===== src/rtl/rv32_pkg.sv =====
// Shared RV32 execute-stage types: ALU function codes, flag bit positions
// and the ALU arbiter state encoding.
package rv32_pkg;

  localparam int unsigned FOP_W  = 4;
  localparam int unsigned FLAG_W = 4;

  // ALU function codes; values 9..15 are unassigned and make the ALU return 0
  typedef enum logic [FOP_W-1:0] {
    FOP_ADD = 4'd0,
    FOP_SUB = 4'd1,
    FOP_AND = 4'd2,
    FOP_OR  = 4'd3,
    FOP_XOR = 4'd4,
    FOP_SLL = 4'd5,
    FOP_SRL = 4'd6,
    FOP_SRA = 4'd7,
    FOP_IMM = 4'd8
  } fop_t;

  // Bit positions inside the {Z,N,C,V} flag vector
  localparam int unsigned FLAG_Z = 3;
  localparam int unsigned FLAG_N = 2;
  localparam int unsigned FLAG_C = 1;
  localparam int unsigned FLAG_V = 0;

  typedef enum logic [1:0] {
    IDLE = 2'd0,
    EXEC = 2'd1,
    RESP = 2'd2
  } arb_state_t;

endpackage


===== src/rtl/rr_arb2.sv =====
// Two-way round-robin grant.
//   req_valid : request bits from requesters 0 and 1
//   rr_ptr    : preferred requester when both are valid
//   grant_c   : one-hot grant (all zero when nothing is valid)
module rr_arb2 (
  input  logic [1:0] req_valid,
  input  logic       rr_ptr,
  output logic [1:0] grant_c
);

  // The pointed-to requester wins if valid; otherwise the other one may take it
  always_comb begin
    grant_c = 2'b00;
    if (rr_ptr == 1'b0) begin
      grant_c[0] = req_valid[0];
      grant_c[1] = req_valid[1] & ~req_valid[0];
    end else begin
      grant_c[1] = req_valid[1];
      grant_c[0] = req_valid[0] & ~req_valid[1];
    end
  end

endmodule


===== src/rtl/alu_arbiter.sv =====
// Shares one combinational RV32 ALU between two requesters (0: execute-stage
// integer ops, 1: branch-compare / address generation). One operation in
// flight: IDLE grants and latches operands, EXEC lets the ALU evaluate the
// registered operands and captures result/flags, RESP holds the response
// until the owning requester accepts it.
//   req_*      : valid/ready request side, operands and fop per requester
//   alu_*      : registered operands to the ALU, result/flags back from it
//   rsp_*      : valid/ready response side, shared result/flags bus
//   busy       : high whenever the FSM is not in IDLE
module alu_arbiter
  import rv32_pkg::*;
#(
  parameter int unsigned WIDTH = 32,
  parameter int unsigned FOPW  = 4
) (
  input  logic             clk,
  input  logic             nRst,
  input  logic [1:0]       req_valid,
  output logic [1:0]       req_ready,
  input  logic [WIDTH-1:0] req_rda0,
  input  logic [WIDTH-1:0] req_rda1,
  input  logic [WIDTH-1:0] req_rdb0,
  input  logic [WIDTH-1:0] req_rdb1,
  input  logic [FOPW-1:0]  req_fop0,
  input  logic [FOPW-1:0]  req_fop1,
  output logic [WIDTH-1:0] alu_rda,
  output logic [WIDTH-1:0] alu_rdb,
  output logic [FOPW-1:0]  alu_fop,
  input  logic [WIDTH-1:0] alu_result,
  input  logic [3:0]       alu_flags,
  output logic [1:0]       rsp_valid,
  input  logic [1:0]       rsp_ready,
  output logic [WIDTH-1:0] rsp_result,
  output logic [3:0]       rsp_flags,
  output logic             busy
);

  arb_state_t       state, state_nxt;
  logic             rr_ptr, rr_ptr_nxt;
  logic             owner, owner_nxt;
  logic [WIDTH-1:0] alu_rda_nxt, alu_rdb_nxt;
  logic [FOPW-1:0]  alu_fop_nxt;
  logic [1:0]       rsp_valid_nxt;
  logic [WIDTH-1:0] rsp_result_nxt;
  logic [3:0]       rsp_flags_nxt;
  logic             busy_nxt;
  logic [1:0]       grant_c;

  rr_arb2 u_rr_arb2 (
    .req_valid (req_valid),
    .rr_ptr    (rr_ptr),
    .grant_c   (grant_c)
  );

  // State and datapath registers
  always_ff @(posedge clk or negedge nRst) begin
    if (!nRst) begin
      state      <= IDLE;
      rr_ptr     <= 1'b0;
      owner      <= 1'b0;
      alu_rda    <= '0;
      alu_rdb    <= '0;
      alu_fop    <= FOPW'(FOP_ADD);
      rsp_valid  <= 2'b00;
      rsp_result <= '0;
      rsp_flags  <= 4'b0000;
      busy       <= 1'b0;
    end else begin
      state      <= state_nxt;
      rr_ptr     <= rr_ptr_nxt;
      owner      <= owner_nxt;
      alu_rda    <= alu_rda_nxt;
      alu_rdb    <= alu_rdb_nxt;
      alu_fop    <= alu_fop_nxt;
      rsp_valid  <= rsp_valid_nxt;
      rsp_result <= rsp_result_nxt;
      rsp_flags  <= rsp_flags_nxt;
      busy       <= busy_nxt;
    end
  end

  // Next-state logic; req_ready is the only combinational output
  always_comb begin
    state_nxt      = state;
    rr_ptr_nxt     = rr_ptr;
    owner_nxt      = owner;
    alu_rda_nxt    = alu_rda;
    alu_rdb_nxt    = alu_rdb;
    alu_fop_nxt    = alu_fop;
    rsp_valid_nxt  = rsp_valid;
    rsp_result_nxt = rsp_result;
    rsp_flags_nxt  = rsp_flags;
    busy_nxt       = busy;
    req_ready      = 2'b00;

    case (state)
      IDLE: begin
        if (grant_c != 2'b00) begin
          req_ready   = grant_c;
          owner_nxt   = grant_c[1];
          alu_rda_nxt = grant_c[1] ? req_rda1 : req_rda0;
          alu_rdb_nxt = grant_c[1] ? req_rdb1 : req_rdb0;
          alu_fop_nxt = grant_c[1] ? req_fop1 : req_fop0;
          busy_nxt    = 1'b1;
          state_nxt   = EXEC;
        end
      end
      EXEC: begin
        rsp_result_nxt = alu_result;
        rsp_flags_nxt  = alu_flags;
        rsp_valid_nxt  = {owner, ~owner};
        state_nxt      = RESP;
      end
      RESP: begin
        // Only the owner's ready bit can retire the response
        if (rsp_ready[owner]) begin
          rsp_valid_nxt = 2'b00;
          rr_ptr_nxt    = ~owner;
          busy_nxt      = 1'b0;
          state_nxt     = IDLE;
        end
      end
      default: begin
        rsp_valid_nxt = 2'b00;
        busy_nxt      = 1'b0;
        state_nxt     = IDLE;
      end
    endcase
  end

endmodule


===== config.mk =====
export PLATFORM = asap7
export DESIGN_NAME = alu_arbiter
export DESIGN_NICKNAME = d
export VERILOG_FILES = /design/src/rtl/rv32_pkg.sv /design/src/rtl/rr_arb2.sv /design/src/rtl/alu_arbiter.sv
export SDC_FILE = /design/constraint.sdc
export NUM_CORES = 1
export LEC_CHECK = 0
export ABC_AREA = 1
export BUFFER_PORTS_ARGS = -buffer_cell BUFx2_ASAP7_75t_R
export CORE_ASPECT_RATIO = 0.7
export CORE_UTILIZATION = 40
export CORNER = TC
export DETAILED_ROUTE_END_ITERATION = 7
export GPL_ROUTABILITY_DRIVEN = 0
export GPL_TIMING_DRIVEN = 0
export PLACE_DENSITY = 0.77
export SLEW_MARGIN = 20
export SYNTH_ARGS = -nofsm -noshare
export SYNTH_HDL_FRONTEND = slang
export SYNTH_SLANG_ARGS = --single-unit

===== constraint.sdc =====
# times in ps, capacitances in fF
create_clock -name clk -period 340 [get_ports clk]
set_clock_uncertainty 15 [all_clocks]
set_input_delay 68 -clock clk [delete_from_list [all_inputs] [get_ports clk]]
set_output_delay 68 -clock clk [all_outputs]
set_load 1 [all_outputs]

==> out/qor.yml <==
pwr:
  power.density_nw_per_um2: 18100
  p_leak_nw: 83.5
  irDropWorstVdd_uv: 4000
clock_network:
  cts_tree: "done"
  cts_max_level: 3
  cts-root-buf: "BUFx4"
  cts.sink_count: 111
  numCtsBuffers: 9
  insertion_delay_ps: 71
  clk_pin_slew_worst_paths_ps: 38
  cts_buffer_depth: 2
final_layout:
  area_delta_synth_final_pct: 52.6
  utilization: 0.624
  n_antenna_cell: 0
  drive_above_1_share: 0.451
  fin_nets: 1327
timing:
  timing.fmax_ghz: 3.06
  setup_ws_ps: 12.8
  slew_headroom: 0.740
  maxSlewViolCount: 0
  hold_viol_final: 0
  setup_violations: 0
  worst_pin_slew_ps: 83.3
  finalCriticalPeriod_ps: 327
  period_share: 0.962
  rsz0062_at_grt: "no"
  fin_tns_setup_ps: 0
worst_setup_path:
  path_cells: "AND2x2 > OA211x2 > BUFx2"
  critPathArrivalTime_ps: 244
  worstPathMaxFanout: 4
  r2r_slack_ps: 47
  start_kind: "flip-flop"
  crit_type: "reg2out"
  endpoint_kind: "output pin"
  cpMaxStageDelayCell: "DFFASRHQNx1"
  required_ps: 257
  reg2regPathDepth: 6
  critPathMaxStageDelay_ps: 81
placed_design:
  hpwl_um: 1770
  portBuffers: 286
  place_ws_ps: 46.9
global_route:
  grt_pass1_wl_um: 3650
  grt_max_degree: 46
  gr-total-overflow: 0
  grt_pass1_vias: 7347
  grt.total_usage: 0.105
logic_synthesis:
  ys_seq_elements: 111
  yosysTopAreaCell: "DFFASRHQNx1"
  yosys_warnings: 1
  ys_seq_area_frac: 0.503
  yosys-top-cells-area: "DFFASRHQNx1 50%, OAI22x1 12%, NOR2x1 12%"
  synth_top_cells_by_count: "115 x INVx1, 111 x DFFASRHQNx1, 110 x NOR2x1"
  synth.most_common_cell: "INVx1"
  yosysTopAreaCellShare: 0.503
  ys_types: 20
  syn_area_per_cell_um2: 0.148
  synthesis.area_um2: 83.7
  ys.flop_type: "DFFASRHQNx1"
  syn_inst: 566
  async_flop_share: 1.00
drt:
  wl_per_cell_um: 1.91
  drt_iter0_markers: 119
  firstDrtPassIters: 4
  num_vias: 7492
  wirelength_um: 2370
  post-route-drc-count: 0
  ant_nets: 0
  via_per_inst: 6.03
run:
  maxCapViolCount: 0
floorplanning:
  ioPinCount: 287
  num_rows: 44
  die_h_um: 14.1
  die_w_um: 19.3
  die_area_um2: 272
  core_um2: 205
  initial_core_util: 0.409
status:
  status: "finished clean"
hold_path:
  whs_path_depth: 3
  hold_class: "in2reg"
==> final timing paths <==
| check | start | end |
|---|---|---|
| hold / removal | alu_result[2] | rsp_result[2] |
| max in group asynchronous | nRst | alu_rdb[28] |
| min in group asynchronous | nRst | alu_rda[23] |
| hold reg to reg | rsp_valid[1] | rsp_valid[1] |
| setup / recovery | state[0] | req_ready[0] |
| setup reg to reg | state[0] | alu_rdb[11] |
==> area by class of cell <==
type	instances	area (um2)
tie cells	111	4.86
well taps	88	2.57
inverters	116	5.12
clock buffers	9	0.919
plain buffers	37	3.81
multi-input cells	300	32.5
flip-flops and latches	111	42.1
fillers	1047	76.9
clock inverters	7	1.37
repair buffers	463	34.5
==> critical path: cells and delay by family, from the launching register on <==
family	cells	cell delay [ps]
AO/OA/AOI/OAI	1	36
flip-flops	1	81
AND/OR/NAND/NOR	1	34
buffers and inverters	1	21
==> per-layer routing <==
metal | track usage | vias to the layer above | wire (um)
M1 | - | 2855 | -
M4 | 0.0545 | 153 | 388
M2 | 0.241 | 3845 | 850
M3 | 0.185 | 639 | 986
M7 | 0 | - | 0
M6 | 0 | 0 | 0
M5 | 0.0394 | 0 | 145
==> what timing repair did <==
action,in CTS,in global routing
setup buffers,1,0
gates resized for setup,0,0
hold buffers,167,7
endpoints found under the hold margin,130,8
setup endpoints to repair,1,0
==> sequential cells by signal, summed over array words and instances (netlist names) <==
name        flops
rsp_flags       4
owner           1
alu_fop         4
alu_rdb        32
busy            1
rsp_valid       2
state           2
rr_ptr          1
alu_rda        32
rsp_result     32
==> cells in the final DEF, fill, tap and decap left out, drive strengths merged, types with 3 or more instances in the layout <==
cell type  netlist  routed
INV            116     120
AO21            39      39
OAI22           70      70
TIEHI            1     111
BUF             38     509
NAND2            5       5
DFFASRHQN      111     111
NOR2           110     110
CKINVDC          0       3
OAI21           69      69
==> logic make-up after synthesis <==
| group | Yosys count | synth area share |
|---|---|---|
| other | 1 | 0.000523 |
| DFF | 111 | 0.503 |
| and+or+nand+nor | 119 | 0.125 |
| buffers and inverters | 154 | 0.108 |
| AOI/OAI and AO/OA | 181 | 0.263 |
==> power by group <==
part	leakage, nW	internal, mW	total, mW	switching, mW
clock network	2.22	0.0648	0.216	0.152
logic	62.1	0.638	1.28	0.638
registers	19.2	0.666	0.815	0.149
==> through the flow <==
step                      instance area [um2]  cells  power [mW]  hold slack [ps]
after detailed placement                  113   1052        1.93             41.9
after floorplan                          88.5    676        1.56             31.8
final                                     128   1242        2.31             10.6
after global routing                      128   1242        2.40             5.68
after global placement                    112   1050        1.92             42.0
after CTS                                 127   1235        2.31           0.0177
Power figures use the tool's default switching activity.
